## src/rtl/uart_receiver_pkg.sv

```systemverilog
// rtl/uart_receiver_pkg.sv - shared UART frame definitions
// Purpose: state encoding and default frame geometry shared by the UART
//          receiver and the future transmitter.
// Ports:   none (package).
package uart_receiver_pkg;

  typedef enum logic [1:0] {
    IDLE  = 2'd0,
    START = 2'd1,
    DATA  = 2'd2,
    STOP  = 2'd3
  } uart_state_t;

  localparam int DATA_BITS_DEF  = 8;
  localparam int OVERSAMPLE_DEF = 16;

endpackage

```

## src/rtl/uart_rx_sync.sv

```systemverilog
// rtl/uart_rx_sync.sv - two-flop synchroniser for an asynchronous input
// Purpose: brings an asynchronous level into the clock domain.
// Ports:
//   clock  in   system clock
//   reset  in   synchronous active-high reset, loads RESET_VAL into both flops
//   d      in   asynchronous input
//   q      out  synchronised output (two clocks of latency)
module uart_rx_sync #(
  parameter logic RESET_VAL = 1'b1
) (
  input  logic clock,
  input  logic reset,
  input  logic d,
  output logic q
);

  logic meta;

  always_ff @(posedge clock) begin
    if (reset) begin
      meta <= RESET_VAL;
      q    <= RESET_VAL;
    end else begin
      meta <= d;
      q    <= meta;
    end
  end

endmodule

```

## src/rtl/uart_receiver.sv

```systemverilog
// rtl/uart_receiver.sv - 8N1 UART receiver with 16x oversampling
// Purpose: recovers bytes from the rx line by mid-bit sampling and presents
//          each with a one-clock valid strobe, or a one-clock framing error.
// Ports:
//   clock          in   system clock
//   reset          in   synchronous active-high reset
//   enb_rx         in   one-clock oversample tick
//   rx             in   asynchronous serial line, idle high
//   data_out       out  last correctly framed byte
//   data_valid     out  one-clock pulse, data_out updated
//   framing_error  out  one-clock pulse, stop bit sampled low
//   busy           out  high from start-bit detect until return to IDLE
module uart_receiver
  import uart_receiver_pkg::*;
#(
  parameter int DATA_BITS  = DATA_BITS_DEF,
  parameter int OVERSAMPLE = OVERSAMPLE_DEF
) (
  input  logic                 clock,
  input  logic                 reset,
  input  logic                 enb_rx,
  input  logic                 rx,
  output logic [DATA_BITS-1:0] data_out,
  output logic                 data_valid,
  output logic                 framing_error,
  output logic                 busy
);

  localparam int CW = $clog2(OVERSAMPLE);
  localparam int BW = $clog2(DATA_BITS);
  localparam logic [CW-1:0] HALF_M1  = CW'(OVERSAMPLE / 2 - 1);
  localparam logic [CW-1:0] FULL_M1  = CW'(OVERSAMPLE - 1);
  localparam logic [BW-1:0] LAST_BIT = BW'(DATA_BITS - 1);

  logic rx_s;

  uart_rx_sync #(.RESET_VAL(1'b1)) u_sync (
    .clock (clock),
    .reset (reset),
    .d     (rx),
    .q     (rx_s)
  );

  uart_state_t          state, state_n;
  logic [CW-1:0]        tick_cnt, tick_n;
  logic [BW-1:0]        bit_idx, bit_n;
  logic [DATA_BITS-1:0] shift, shift_n;
  logic [DATA_BITS-1:0] dout_n;
  logic                 armed, armed_n;
  logic                 busy_n, dv_n, fe_n;

  always_ff @(posedge clock) begin
    if (reset) begin
      state         <= IDLE;
      tick_cnt      <= '0;
      bit_idx       <= '0;
      shift         <= '0;
      armed         <= 1'b1;
      busy          <= 1'b0;
      data_out      <= '0;
      data_valid    <= 1'b0;
      framing_error <= 1'b0;
    end else begin
      state         <= state_n;
      tick_cnt      <= tick_n;
      bit_idx       <= bit_n;
      shift         <= shift_n;
      armed         <= armed_n;
      busy          <= busy_n;
      data_out      <= dout_n;
      data_valid    <= dv_n;
      framing_error <= fe_n;
    end
  end

  // Everything holds between ticks except the two pulse outputs, which
  // default low so they last exactly one clock.
  always_comb begin
    state_n = state;
    tick_n  = tick_cnt;
    bit_n   = bit_idx;
    shift_n = shift;
    armed_n = armed;
    busy_n  = busy;
    dout_n  = data_out;
    dv_n    = 1'b0;
    fe_n    = 1'b0;

    if (enb_rx) begin
      unique case (state)
        IDLE: begin
          // armed only clears on a framing error; a held-low break must be
          // seen high once before a new start edge counts.
          if (rx_s) armed_n = 1'b1;
          if (armed && !rx_s) begin
            state_n = START;
            tick_n  = '0;
            busy_n  = 1'b1;
          end
        end

        START: begin
          tick_n = tick_cnt + CW'(1);
          if (tick_cnt == HALF_M1) begin
            tick_n = '0;
            if (!rx_s) begin
              state_n = DATA;
              bit_n   = '0;
            end else begin
              // Line went back high before mid start bit: a glitch.
              state_n = IDLE;
              busy_n  = 1'b0;
            end
          end
        end

        DATA: begin
          tick_n = tick_cnt + CW'(1);
          if (tick_cnt == FULL_M1) begin
            tick_n  = '0;
            shift_n = {rx_s, shift[DATA_BITS-1:1]};
            if (bit_idx == LAST_BIT) state_n = STOP;
            else                     bit_n   = bit_idx + BW'(1);
          end
        end

        STOP: begin
          tick_n = tick_cnt + CW'(1);
          if (tick_cnt == FULL_M1) begin
            // Return to IDLE at mid stop bit so a following start edge in
            // the second half of the stop bit is still caught.
            tick_n  = '0;
            state_n = IDLE;
            busy_n  = 1'b0;
            if (rx_s) begin
              dout_n = shift;
              dv_n   = 1'b1;
            end else begin
              fe_n    = 1'b1;
              armed_n = 1'b0;
            end
          end
        end

        default: state_n = IDLE;
      endcase
    end
  end

endmodule

```

## config.mk

```make
export PLATFORM = asap7
export DESIGN_NAME = uart_receiver
export DESIGN_NICKNAME = d
export VERILOG_FILES = /design/src/rtl/uart_receiver_pkg.sv /design/src/rtl/uart_rx_sync.sv /design/src/rtl/uart_receiver.sv
export SDC_FILE = /design/constraint.sdc
export NUM_CORES = 1
export LEC_CHECK = 0
export ABC_AREA = 1
export BUFFER_PORTS_ARGS = -buffer_cell BUFx4_ASAP7_75t_R
export CAP_MARGIN = 15
export CORE_MARGIN = 1
export CORE_UTILIZATION = 50
export CORNER = WC
export CTS_CLUSTER_DIAMETER = 15
export DETAILED_ROUTE_END_ITERATION = 10
export PLACE_DENSITY_LB_ADDON = 0.08
export REMOVE_ABC_BUFFERS = 1
export SLEW_MARGIN = 30
export SYNTH_ARGS = -nofsm -noshare
export SYNTH_HDL_FRONTEND = slang
export SYNTH_SLANG_ARGS = --single-unit
```

## constraint.sdc

```tcl
# times in ps, capacitances in fF
create_clock -name clock -period 400 [get_ports clock]
set_clock_uncertainty 5 [all_clocks]
set_input_delay 20 -clock clock [delete_from_list [all_inputs] [get_ports clock]]
set_output_delay 20 -clock clock [all_outputs]
set_load 0.5 [all_outputs]
```

## asap7_excerpts/config.mk

```make
# From asap7/config.mk (excerpt)
# A value set with ?= is a default, which the design's own settings replace.
export DONT_USE_CELLS          = *x1p*_ASAP7* *xp*_ASAP7*
export DONT_USE_CELLS          += SDF* ICG*
export IO_PLACER_H             ?= M4
export IO_PLACER_V             ?= M5
export MIN_ROUTING_LAYER       ?= M2
export MIN_CLK_ROUTING_LAYER   ?= M4
export MAX_ROUTING_LAYER       ?= M7
```

## asap7_excerpts/tech.lef

```lef
# From asap7/lef/asap7_tech_1x_201209.lef (excerpt)
LAYER M2
  TYPE ROUTING ;
  DIRECTION HORIZONTAL ;
  WIDTH 0.018 ;
  PITCH 0.045 0.036 ;
END M2
LAYER M3
  TYPE ROUTING ;
  DIRECTION VERTICAL ;
  PITCH 0.036 ;
  WIDTH 0.018 ;
END M3
LAYER M4
  TYPE ROUTING ;
  DIRECTION HORIZONTAL ;
  PITCH 0.048 ;
  WIDTH 0.024 ;
END M4
LAYER M5
  TYPE ROUTING ;
  DIRECTION VERTICAL ;
  PITCH 0.048 ;
  WIDTH 0.024 ;
END M5
LAYER M6
  TYPE ROUTING ;
  DIRECTION HORIZONTAL ;
  PITCH 0.064 ;
  WIDTH 0.032 ;
END M6
LAYER M7
  TYPE ROUTING ;
  DIRECTION VERTICAL ;
  PITCH 0.064 ;
  WIDTH 0.032 ;
  TYPE ROUTING ;
  DIRECTION VERTICAL ;
END M7
# From asap7/lef/asap7sc7p5t_28_R_1x_220121a.lef (excerpt)
SITE asap7sc7p5t
  CLASS CORE ;
  SIZE 0.054 BY 0.270 ;
END asap7sc7p5t
```

## asap7_excerpts/setRC.tcl

```tcl
# From asap7/setRC.tcl (excerpt)
# kohm/um and fF/um, for estimates until the routed wires are extracted.
set_layer_rc -layer M2 -resistance 4.62311E-02 -capacitance 1.84542E-01
set_layer_rc -layer M3 -resistance 3.63251E-02 -capacitance 1.53955E-01
set_layer_rc -layer M4 -resistance 2.03083E-02 -capacitance 1.89434E-01
set_layer_rc -layer M5 -resistance 1.93005E-02 -capacitance 1.71593E-01
set_layer_rc -layer M6 -resistance 1.18619E-02 -capacitance 1.76146E-01
set_layer_rc -layer M7 -resistance 1.25311E-02 -capacitance 1.47030E-01
set_wire_rc -signal -resistance 3.23151E-02 -capacitance 1.73323E-01
set_wire_rc -clock -resistance 5.13971E-02 -capacitance 1.44549E-01
```

## asap7_excerpts/cells.lib

```liberty
/* Parts of the Liberty data used for synthesis and timing (excerpt, values as in the source).
   Cells: for some kinds of gate, the type with the most instances after synthesis (run 1). It also
   covers part of the worst setup path after layout (run 1). Some of that path's arcs have their
   delay table, with only the index points near the path's slews and loads. Where several tables fit
   an arc's edges, the slowest sets its delay; tables that set no delay on this path are left out.
   The other tables are samples, cut to their first index points. Units and nominal conditions, the
   same in each file, are given once. Other cells, attributes and tables are omitted. */
/* asap7/lib/NLDM/asap7sc7p5t_AO_RVT_SS_nldm_211120.lib.gz */
library (asap7sc7p5t_AO_RVT_SS_nldm_211120) {
  delay_model : table_lookup;
  capacitive_load_unit (1,ff);
  leakage_power_unit : "1pW";
  time_unit : "1ps";
  voltage_unit : "1V";
  nom_temperature : 100;
  nom_voltage : 0.63;
  operating_conditions (PVT_0P63V_100C) {
    process : 1;
    temperature : 100;
    voltage : 0.63;
  }
  lu_table_template (delay_template_7x7_x1) {
    variable_1 : input_net_transition;
    variable_2 : total_output_net_capacitance;
  }
  power_lut_template (power_template_7x7_x1) {
    variable_1 : input_transition_time;
    variable_2 : total_output_net_capacitance;
  }
  cell (AOI21x1_ASAP7_75t_R) {
    area : 0.11664;
    leakage_power () {
      value : 1808.77;
    }
    pin (Y) {
      direction : output;
      function : "(!A1 * !B) + (!A2 * !B)";
      max_capacitance : 23.04;
      timing () {
        related_pin : "B";
        timing_sense : negative_unate;
        timing_type : combinational;
        when : "(A1 * !A2)";
        cell_fall (delay_template_7x7_x1) {
          index_1 ("20, 40");
          index_2 ("2.88, 5.76");
          values ( \
            "22.6154, 33.2502", \
            "30.1635, 41.1507" \
          );
        }
      }
      internal_power () {
        related_pin : "B";
        when : "(!A1 * !A2)";
        rise_power (power_template_7x7_x1) {
          index_1 ("5, 10, 20");
          index_2 ("0.36, 0.72, 1.44");
          values ( \
            "0.200652, 0.203109, 0.205499", \
            "0.197194, 0.198497, 0.201879", \
            "0.193203, 0.194486, 0.19598" \
          );
        }
      }
    }
    pin (A1) {
      direction : input;
      capacitance : 1.02945;
    }
    pin (A2) {
      direction : input;
      capacitance : 0.885352;
    }
    pin (B) {
      direction : input;
      capacitance : 1.06635;
    }
  }
}
/* asap7/lib/NLDM/asap7sc7p5t_INVBUF_RVT_SS_nldm_220122.lib.gz */
library (asap7sc7p5t_INVBUF_RVT_SS_nldm_211120) {
  lu_table_template (delay_template_7x7_x1) {
    variable_1 : input_net_transition;
    variable_2 : total_output_net_capacitance;
  }
  cell (INVx1_ASAP7_75t_R) {
    area : 0.04374;
    leakage_power () {
      value : 707.158;
    }
    pin (Y) {
      direction : output;
      function : "!A";
      max_capacitance : 46.08;
    }
    pin (A) {
      direction : input;
      capacitance : 0.578766;
    }
  }
  cell (INVx2_ASAP7_75t_R) {
    area : 0.05832;
    pin (Y) {
      direction : output;
      function : "!A";
      max_capacitance : 92.16;
      timing () {
        related_pin : "A";
        timing_sense : negative_unate;
        timing_type : combinational;
        cell_fall (delay_template_7x7_x1) {
          index_1 ("20, 40, 80");
          index_2 ("1.44, 2.88");
          values ( \
            "12.669, 16.7959", \
            "17.0873, 22.8326", \
            "23.0666, 31.2309" \
          );
        }
      }
    }
    pin (A) {
      direction : input;
      capacitance : 1.10936;
    }
  }
}
/* asap7/lib/NLDM/asap7sc7p5t_OA_RVT_SS_nldm_211120.lib.gz */
library (asap7sc7p5t_OA_RVT_SS_nldm_211120) {
  lu_table_template (delay_template_7x7_x1) {
    variable_1 : input_net_transition;
    variable_2 : total_output_net_capacitance;
  }
  cell (OA21x2_ASAP7_75t_R) {
    area : 0.10206;
    pin (Y) {
      direction : output;
      function : "(A1 * B) + (A2 * B)";
      max_capacitance : 92.16;
      timing () {
        related_pin : "A2";
        timing_sense : positive_unate;
        timing_type : combinational;
        cell_fall (delay_template_7x7_x1) {
          index_1 ("20, 40, 80");
          index_2 ("1.44, 2.88, 5.76");
          values ( \
            "40.2472, 45.5464, 54.2292", \
            "46.4492, 51.7218, 60.1648", \
            "56.8295, 62.3002, 71.2346" \
          );
        }
      }
    }
    pin (A1) {
      direction : input;
      capacitance : 0.513005;
    }
    pin (A2) {
      direction : input;
      capacitance : 0.542924;
    }
    pin (B) {
      direction : input;
      capacitance : 0.531608;
    }
  }
}
/* asap7/lib/NLDM/asap7sc7p5t_SEQ_RVT_SS_nldm_220123.lib */
library (asap7sc7p5t_SEQ_RVT_SS_nldm_220123) {
  lu_table_template (delay_template_7x7) {
    variable_1 : input_net_transition;
    variable_2 : total_output_net_capacitance;
  }
  power_lut_template (passive_power_template_7x1) {
    variable_1 : input_transition_time;
  }
  cell (DFFHQNx1_ASAP7_75t_R) {
    area : 0.2916;
    leakage_power () {
      value : 3148.24;
    }
    pin (QN) {
      direction : output;
      function : "IQN";
      max_capacitance : 46.08;
      timing () {
        related_pin : "CLK";
        timing_sense : non_unate;
        timing_type : rising_edge;
        cell_fall (delay_template_7x7) {
          index_1 ("20, 40, 80, 160");
          index_2 ("1.44, 2.88, 5.76");
          values ( \
            "82.6789, 95.7604, 114.813", \
            "89.5065, 102.591, 121.647", \
            "100.137, 113.216, 132.27", \
            "115.02, 128.135, 147.19" \
          );
        }
      }
    }
    pin (CLK) {
      direction : input;
      capacitance : 0.446638;
      internal_power () {
        when : "(!D * !QN)";
        fall_power (passive_power_template_7x1) {
          index_1 ("5, 10, 20");
          values ( \
            "0.451302, 0.449199, 0.445102" \
          );
        }
      }
    }
    pin (D) {
      direction : input;
      capacitance : 0.524726;
    }
    ff (IQN,IQNN) {
      clocked_on : "CLK";
      next_state : "!D";
    }
  }
}
/* asap7/lib/NLDM/asap7sc7p5t_SIMPLE_RVT_SS_nldm_211120.lib.gz */
library (asap7sc7p5t_SIMPLE_RVT_SS_nldm_211120) {
  lu_table_template (delay_template_7x7_x1) {
    variable_1 : input_net_transition;
    variable_2 : total_output_net_capacitance;
  }
  cell (NAND2x2_ASAP7_75t_R) {
    area : 0.1458;
    pin (Y) {
      direction : output;
      function : "(!A) + (!B)";
      max_capacitance : 92.16;
      timing () {
        related_pin : "A";
        timing_sense : negative_unate;
        timing_type : combinational;
        cell_rise (delay_template_7x7_x1) {
          index_1 ("20, 40, 80");
          index_2 ("1.44, 2.88");
          values ( \
            "20.1572, 24.9434", \
            "26.9107, 32.4294", \
            "36.1558, 43.7543" \
          );
        }
      }
    }
    pin (A) {
      direction : input;
      capacitance : 1.79122;
    }
    pin (B) {
      direction : input;
      capacitance : 1.91095;
    }
  }
  cell (NOR2x2_ASAP7_75t_R) {
    area : 0.1458;
    pin (Y) {
      direction : output;
      function : "(!A * !B)";
      max_capacitance : 92.16;
      timing () {
        related_pin : "B";
        timing_sense : negative_unate;
        timing_type : combinational;
        cell_rise (delay_template_7x7_x1) {
          index_1 ("20, 40");
          index_2 ("1.44, 2.88, 5.76");
          values ( \
            "16.6781, 21.4803, 30.8185", \
            "20.7427, 27.0768, 37.1449" \
          );
        }
      }
    }
    pin (A) {
      direction : input;
      capacitance : 1.81013;
    }
    pin (B) {
      direction : input;
      capacitance : 1.92722;
    }
  }
}
```

; The excerpt's cells in the synthesized netlist (run 1)
[synth_cells_by_type]
columns = lib_cell, count, area_um2
row1 = DFFHQNx1, 31, 9.040
row2 = AOI21x1, 28, 3.266
row3 = INVx1, 25, 1.094
row4 = NOR2x2, 4, 0.583
row5 = OA21x2, 4, 0.408
row6 = NAND2x2, 3, 0.437
row7 = INVx2, 3, 0.175
row8 = other types (21), 95, 9.594
row9 = total, 193, 24.596

; Slew, load and delay along the final worst setup path (run 1)
; With extracted wires. A load is pins plus wire; the timer also models wire resistance, so a delay can differ from the table's value at that load.
[layout_path_start]
path_kind = reg2reg
launch_clock_arrival_ps = 76.9
[layout_arcs]
columns = lib_cell, arc, edges, input_wire_delay_ps, in_slew_ps, load_fF, arc_delay_ps
row1 = DFFHQNx1, CLK->QN, rise->fall, 0.0, 48.4, 5.59, 122.5
row2 = BUFx3, A->Y, fall->fall, 0.3, 82.1, 4.07, 54.0
row3 = NAND2x2, A->Y, fall->rise, 0.3, 24.1, 2.84, 26.3
row4 = AOI21x1, B->Y, rise->fall, 0.2, 32.0, 2.93, 27.2
row5 = NOR2x2, A->Y, fall->rise, 0.3, 43.4, 8.17, 45.5
row6 = INVx2, A->Y, rise->fall, 0.6, 68.8, 1.83, 23.4
row7 = OA21x2, A2->Y, fall->fall, 0.1, 25.3, 2.08, 44.1
row8 = NOR2x2, B->Y, fall->rise, 0.2, 21.3, 0.57, 14.0
[layout_capture]
arrival_ps = 436.0
t_required_ps = 458.2
path_slack_ps = 22.2

==> metrics.md, run 1 <==
| Metric | Value |
|---|---|
| Outcome | finished, final reports clean |
| Setup crit start kind | flop |
| Remaining global-route overflow | 0 |
| Initial core utilization | 52.3% |
| Total of endpoints with negative setup slack in the final report | 0 |
| Critical Path Fanout Max | 8 |
| CTS tree | built |
| Source-to-sink clock delay at the later pin of the worst-skew pair | 77 ps |
| Routed M2 length | 174 um |
| Worst setup slack for register-to-register paths | 22 ps |
| Commonest non-fill, non-tap cell in the layout | DFFHQNx1_ASAP7_75t_R |
| First-iteration detailed-routing DRC count | 75 |
| Inserted Clock Buffers | 5 |
| # H-tree levels | 2 |
| Vertical die dimension | 9.01 um |
| Crit Reg-Reg Endpoint | state[1] |
| Commonest cells after routing, fill and taps aside | 30 x DFFHQNx1_ASAP7_75t_R, 28 x AOI21x1_ASAP7_75t_R, 25 x INVx1_ASAP7_75t_R |
| PwrDens | 6480 mW/mm^2 |
| Detailed-route vias per instance | 6.25 |
| Sequential fraction of the synthesis area | 36.8% |
| Horiz. Die Dim | 9.01 um |
| Highest clock rate | 2.65 GHz |
| Transition time at the pin with the least slew margin | 106 ps |
| Final period util | 94.4% |
| Finished Core Util | 60.4% |
| Fraction of layout cells with a size suffix above 1 | 27.0% |
| Ports placed on the boundary | 15 |
| CTS root buffer | BUFx2_ASAP7_75t_R |
| Pin count of the biggest net entering global routing | 23 |
| Critical path endpoint | state[1] |
| Critical path buffer and inverter count | 2 |
| Dpl ws | 14.9 ps |
| Layout overhead on the synthesized area | 15.5% |
| Slowest cell on crit path | DFFHQNx1_ASAP7_75t_R |
| Num Clock Sinks | 31 |
| Count of fill cells added during filler insertion | 237 |
| Diode insertion count for antenna repair | 0 |
| Final slew viol count | 0 |
| Req. time, crit path | 458 ps |
| Count of distinct cell types in the synthesized netlist | 28 |
| Register area | 9.05 sq um |
| Library cell appearing most often on the critical path | NOR2x2_ASAP7_75t_R |
| Worst EP arrival | 436 ps |
| RSZ-0062 raised after global routing | no |
| # Max-Cap Violations | 0 |
| Dominant synthesized flop cell | DFFHQNx1_ASAP7_75t_R |
| Pre-Repair DR Iteration Count | 2 |
| Path category of the worst min-delay check | in2reg |
| Vias in the first global route | 1,593 |
| Maximum count of clock buffers along a single path | 2 |
| Overall routed net length | 416 um |
| Number of failing hold endpoints at the final stage | 0 |
| Multi-input gate area | 13.1 sq um |
| Post-synthesis instance area | 24.6 sq um |
| Drt wl/cell | 1.57 um |
| Critical register-to-register path startpoint | state[1] |
| Final weighted congestion of routability-driven global placement | 0.509 |
| Worst max-slew margin expressed relative to the limit | 66.7% |
| Syn_area_per_cell | 0.127 sq um |
| Post-CTS setup buffer count | 0 |
| Crit path time final | 378 ps |
| Share of synthesized flip-flops with an asynchronous set or reset | 0% |
| Register-to-Register Path Depth | 7 |
| Path type of the worst setup path | reg2reg |
| Number of nets in the final layout | 218 |
| Count of synthesis-stage warnings from yosys | 1 |
| Cells traversed along the worst timing path | BUFx3, NAND2x2, AOI21x1, NOR2x2, INVx2, OA21x2, NOR2x2 |
| Count of buffers inserted at the top-level ports | 14 |
| Fin Hold WS | 13.2 ps |
| Cell type group with the largest total delay on the critical path | flip-flops |
| Antenna violation net count after detailed routing | 0 |
| Overall routing resource usage | 7.05% |
| Cells after Synth | 193 |
| First-pass GRT wire length | 707 um |
| VDD IR max | 0.00223 V |
| M3 wire len | 202 um |
| Register bit count reported by yosys | 31 |
| Total number of vias | 1,657 |
| Half-perimeter wire length after detailed placement | 297 um |
| Slowest Stage Delay on Critical Path | 123 ps |
| Min setup slack post-route | 22.2 ps |
| Floorplan core area | 47.0 sq um |
| Critical path depth | 7 |
| Total Neg Setup Slack | 0 ps |
| Num rows | 25 |
| M4 Routed Length | 30 um |
| Die area | 81.2 sq um |
| Total Power | 184 uW |
| Clock transition time at the flip-flop clock pins of the worst setup and hold paths | 50 ps |
| LEAKAGE | 0.369 uW |
| CP startpoint | state[1] |
| Number of remaining DRC errors | 0 |
| Critical Path Sink Type | flop |
-- logic make-up after synthesis --
family	count (synthesis)	synth area share [%]
DFF	31	36.8
AOI/OAI and AO/OA	62	26.7
buffers and inverters	41	9.84
and+or+nand+nor	58	26.1
xor gates and xnor gates	1	0.652
-- layout make-up --
cell class	count	area share [%]
inverter	31	5.29
sequential	31	31.9
tap	50	5.13
multi-input combinational	121	46.3
clock buffer	8	3.80
timing repair buffer	24	7.65
-- per-layer routing --
metal  GRT usage, %  part of all wire, %  vias to the layer above
M7                0                    0                        -
M6                0                    0                        0
M1                -                    -                      689
M3             13.5                   49                       56
M4             2.92                  7.2                       12
M5             2.45                  2.2                        0
M2             15.6                   42                      900
-- registers in the layout, indices dropped and copies added (netlist names) --
signal and count:
shift 8, u_sync.meta 1, busy 1, data_out 8
armed 1, framing_error 1, u_sync.q 1, data_valid 1
bit_idx 3, state 2, tick_cnt 4
-- worst min path at each step --
stage,from,slack [ps],cells after the start,to
global route,reset,9,3,shift[7]
detailed placement,u_sync.meta,67,1,u_sync.q
global placement,u_sync.meta,66,1,u_sync.q
CTS,enb_rx,1,4,armed
finish,reset,13,3,shift[7]
floorplan,reset,6,1,bit_idx[0]
-- through the flow --
stage	std cells	instance area [sq um]
after floorplan	183	23.7
after global placement	253	27.0
after detailed placement	253	27.0
after CTS	263	28.2
after global routing	265	28.4
final	265	28.4
-- worst register-to-register path, delay by kind of cell, from the launching register on --
| kind | cells | stage delay (ps) |
|---|---|---|
| and+or+nand+nor | 3 | 87 |
| AOI/OAI and AO/OA | 2 | 72 |
| DFF | 1 | 123 |
| buffers and inverters | 2 | 78 |
-- cell usage after synthesis (2+ instances only) --
cell / number / area [sq um]
AND3x1_ASAP7_75t_R: 3 / 0.262
AO21x1_ASAP7_75t_R: 23 / 2.01
AOI21x1_ASAP7_75t_R: 28 / 3.27
BUFx2_ASAP7_75t_R: 7 / 0.510
BUFx6f_ASAP7_75t_R: 2 / 0.292
DFFHQNx1_ASAP7_75t_R: 31 / 9.04
INVx1_ASAP7_75t_R: 25 / 1.09
INVx2_ASAP7_75t_R: 3 / 0.175
INVx3_ASAP7_75t_R: 2 / 0.146
NAND2x1_ASAP7_75t_R: 11 / 0.962
NAND2x2_ASAP7_75t_R: 3 / 0.437
NAND3x1_ASAP7_75t_R: 5 / 0.802
NOR2x1_ASAP7_75t_R: 9 / 0.787
NOR2x2_ASAP7_75t_R: 4 / 0.583
OA21x2_ASAP7_75t_R: 4 / 0.408
OAI21x1_ASAP7_75t_R: 5 / 0.583
OR4x1_ASAP7_75t_R: 17 / 1.74
-- report_power, final --
group          switching, uW  total, uW  internal (uW)
Combinational           25.5       39.8           14.0
Clock                   25.8       65.4           39.6
Sequential              3.42       78.8           75.3
-- what timing repair did --
item                       CTS  global route
hold endpoints to repair    19             2
resized for setup            0             1
setup endpoints to repair    0             1
hold buffers                 2             2
Power figures use the tool's default switching activity.
==> run 2: changes to the inputs <==
--- a/config.mk
+++ b/config.mk
@@ -14,6 +14,7 @@
 export CTS_CLUSTER_DIAMETER = 15
 export DETAILED_ROUTE_END_ITERATION = 10
 export PLACE_DENSITY_LB_ADDON = 0.08
+export RECOVER_POWER = 100
 export REMOVE_ABC_BUFFERS = 1
 export SLEW_MARGIN = 30
 export SYNTH_ARGS = -nofsm -noshare
==> metrics.md, run 2 (synthesis results as in run 1) <==
| Metric | Value |
|---|---|
| Outcome | finished, final reports clean |
| Setup crit start kind | flop |
| M4 Routed Length | 30 um |
| Register area | 9.05 sq um |
| First-iteration detailed-routing DRC count | 75 |
| Total Power | 183 uW |
| Ports placed on the boundary | 15 |
| Num rows | 25 |
| Maximum count of clock buffers along a single path | 2 |
| Number of nets in the final layout | 218 |
| Number of failing hold endpoints at the final stage | 0 |
| Critical Path Sink Type | flop |
| Die area | 81.2 sq um |
| Inserted Clock Buffers | 5 |
| Layout overhead on the synthesized area | 15.1% |
| Part of the total power dissipated in sequential elements | 42.9% |
| VDD IR max | 0.00220 V |
| CTS root buffer | BUFx2_ASAP7_75t_R |
| Crit Reg-Reg Endpoint | state[1] |
| Switch Pwr | 54.6 uW |
| Transition time at the pin with the least slew margin | 197 ps |
| Horiz. Die Dim | 9.01 um |
| Highest clock rate | 2.62 GHz |
| Crit path time final | 382 ps |
| Path type of the worst setup path | reg2reg |
| Floorplan core area | 47.0 sq um |
| Cell internal power dissipation | 128 uW |
| Total number of vias | 1,659 |
| Worst EP arrival | 440 ps |
| Count of buffers inserted at the top-level ports | 14 |
| First-pass GRT wire length | 707 um |
| Count of placed standard cells in the final layout, fillers left out | 265 |
| Diode insertion count for antenna repair | 0 |
| Total of endpoints with negative setup slack in the final report | 0 |
| Part of the total power dissipated in combinational logic | 21.3% |
| Fraction of layout cells with a size suffix above 1 | 27.0% |
| Multi-input gate area | 13.1 sq um |
| Final slew viol count | 0 |
| Path category of the worst min-delay check | in2reg |
| # H-tree levels | 2 |
| Clock transition time at the flip-flop clock pins of the worst setup and hold paths | 49 ps |
| Depth of the worst hold-timing path | 5 |
| CTS tree | built |
| Half-perimeter wire length after detailed placement | 297 um |
| Initial core utilization | 52.3% |
| Post-placement cell count | 253 |
| Antenna violation net count after detailed routing | 0 |
| Register-to-Register Path Depth | 7 |
| Critical Path Fanout Max | 8 |
| Hold Startpoint | enb_rx |
| Drt wl/cell | 1.57 um |
| Finished Core Util | 60.2% |
| Remaining global-route overflow | 0 |
| Min setup slack post-route | 18.4 ps |
| M3 wire len | 201 um |
| Pin count of the biggest net entering global routing | 23 |
| Highest metal used | M5 |
| RSZ-0062 raised after global routing | no |
| Overall routing resource usage | 7.05% |
| Detailed-route vias per instance | 6.26 |
| Count of fill cells added during filler insertion | 237 |
| Vertical die dimension | 9.01 um |
| Req. time, crit path | 459 ps |
| Worst max-slew margin expressed relative to the limit | 38.6% |
| Leading registers by flop count | data_out x8, shift x8, tick_cnt x4 |
| Hold Crit Endpoint | armed |
| Commonest non-fill, non-tap cell in the layout | DFFHQNx1_ASAP7_75t_R |
| # Max-Cap Violations | 0 |
| Net switching fraction of the power | 29.8% |
| Pre-Repair DR Iteration Count | 2 |
| Routed M2 length | 175 um |
| Dpl ws | 14.9 ps |
| Num Clock Sinks | 31 |
| Number of remaining DRC errors | 0 |
| LEAKAGE | 0.366 uW |
| Power share of the clock group | 35.8% |
| Critical register-to-register path startpoint | state[1] |
| Final period util | 95.4% |
| Commonest cells after routing, fill and taps aside | 30 x DFFHQNx1_ASAP7_75t_R, 28 x AOI21x1_ASAP7_75t_R, 25 x INVx1_ASAP7_75t_R |
| PwrDens | 6470 mW/mm^2 |
| Source-to-sink clock delay at the later pin of the worst-skew pair | 77 ps |
| Overall routed net length | 415 um |
| Final weighted congestion of routability-driven global placement | 0.509 |
| Worst setup slack for register-to-register paths | 18 ps |
| Vias in the first global route | 1,593 |
run 2: critical path, cell delays in order, from the launching register on:
cell,delay (ps)
DFFHQNx1_ASAP7_75t_R,119
BUFx2_ASAP7_75t_R,59
NAND2x2_ASAP7_75t_R,29
AOI21x1_ASAP7_75t_R,28
NOR2x2_ASAP7_75t_R,46
INVx2_ASAP7_75t_R,23
OA21x2_ASAP7_75t_R,44
NOR2x2_ASAP7_75t_R,14
run 2: cell type report:
type | instances | share of cell area [%]
inverter | 31 | 5.31
multi-input combinational | 121 | 46.2
timing repair buffer | 24 | 7.52
sequential | 31 | 32.0
tap | 50 | 5.15
clock buffer | 8 | 3.81
run 2: per-layer routing:
layer,vias to the layer above,GRT usage (%)
M5,0,2.45
M6,0,0
M4,12,2.92
M3,54,13.5
M1,689,-
M7,-,0
M2,904,15.6
run 2: stage by stage:
step	TNS [ps]	area, sq um	hold WS [ps]
2_1_floorplan	-0.856	23.7	6.32
3_3_place_gp	0	27.0	66.1
3_5_place_dp	0	27.0	67.4
4_1_cts	0	28.2	1.08
5_1_grt	0	28.3	23.2
6_report	0	28.3	28.1
run 2: worst max-delay path by stage:
stage               startpoint        to  depth (start not counted)
floorplan             state[1]  state[1]                          7
CTS                   state[0]  state[1]                          7
global route          state[1]  state[1]                          7
global placement      state[0]  state[1]                          7
finish                state[1]  state[1]                          7
detailed placement    state[0]  state[1]                          7
run 2: power by group through the flow:
stage          clock network, uW  logic [uW]  registers (uW)
6_report                    65.4        39.0            78.6
5_1_grt                     68.1        40.9            78.8
4_1_cts                     66.0        39.5            78.6
3_5_place_dp                   0        39.2            81.8
3_3_place_gp                   0        38.6            81.6
2_1_floorplan                  0        30.1            82.3
run 2: repair_timing:
item	in CTS	in global routing
hold endpoints to repair	19	2
setup buffers	0	0
gates resized for setup	0	1
setup endpoints to repair	0	1
hold buffers	2	2
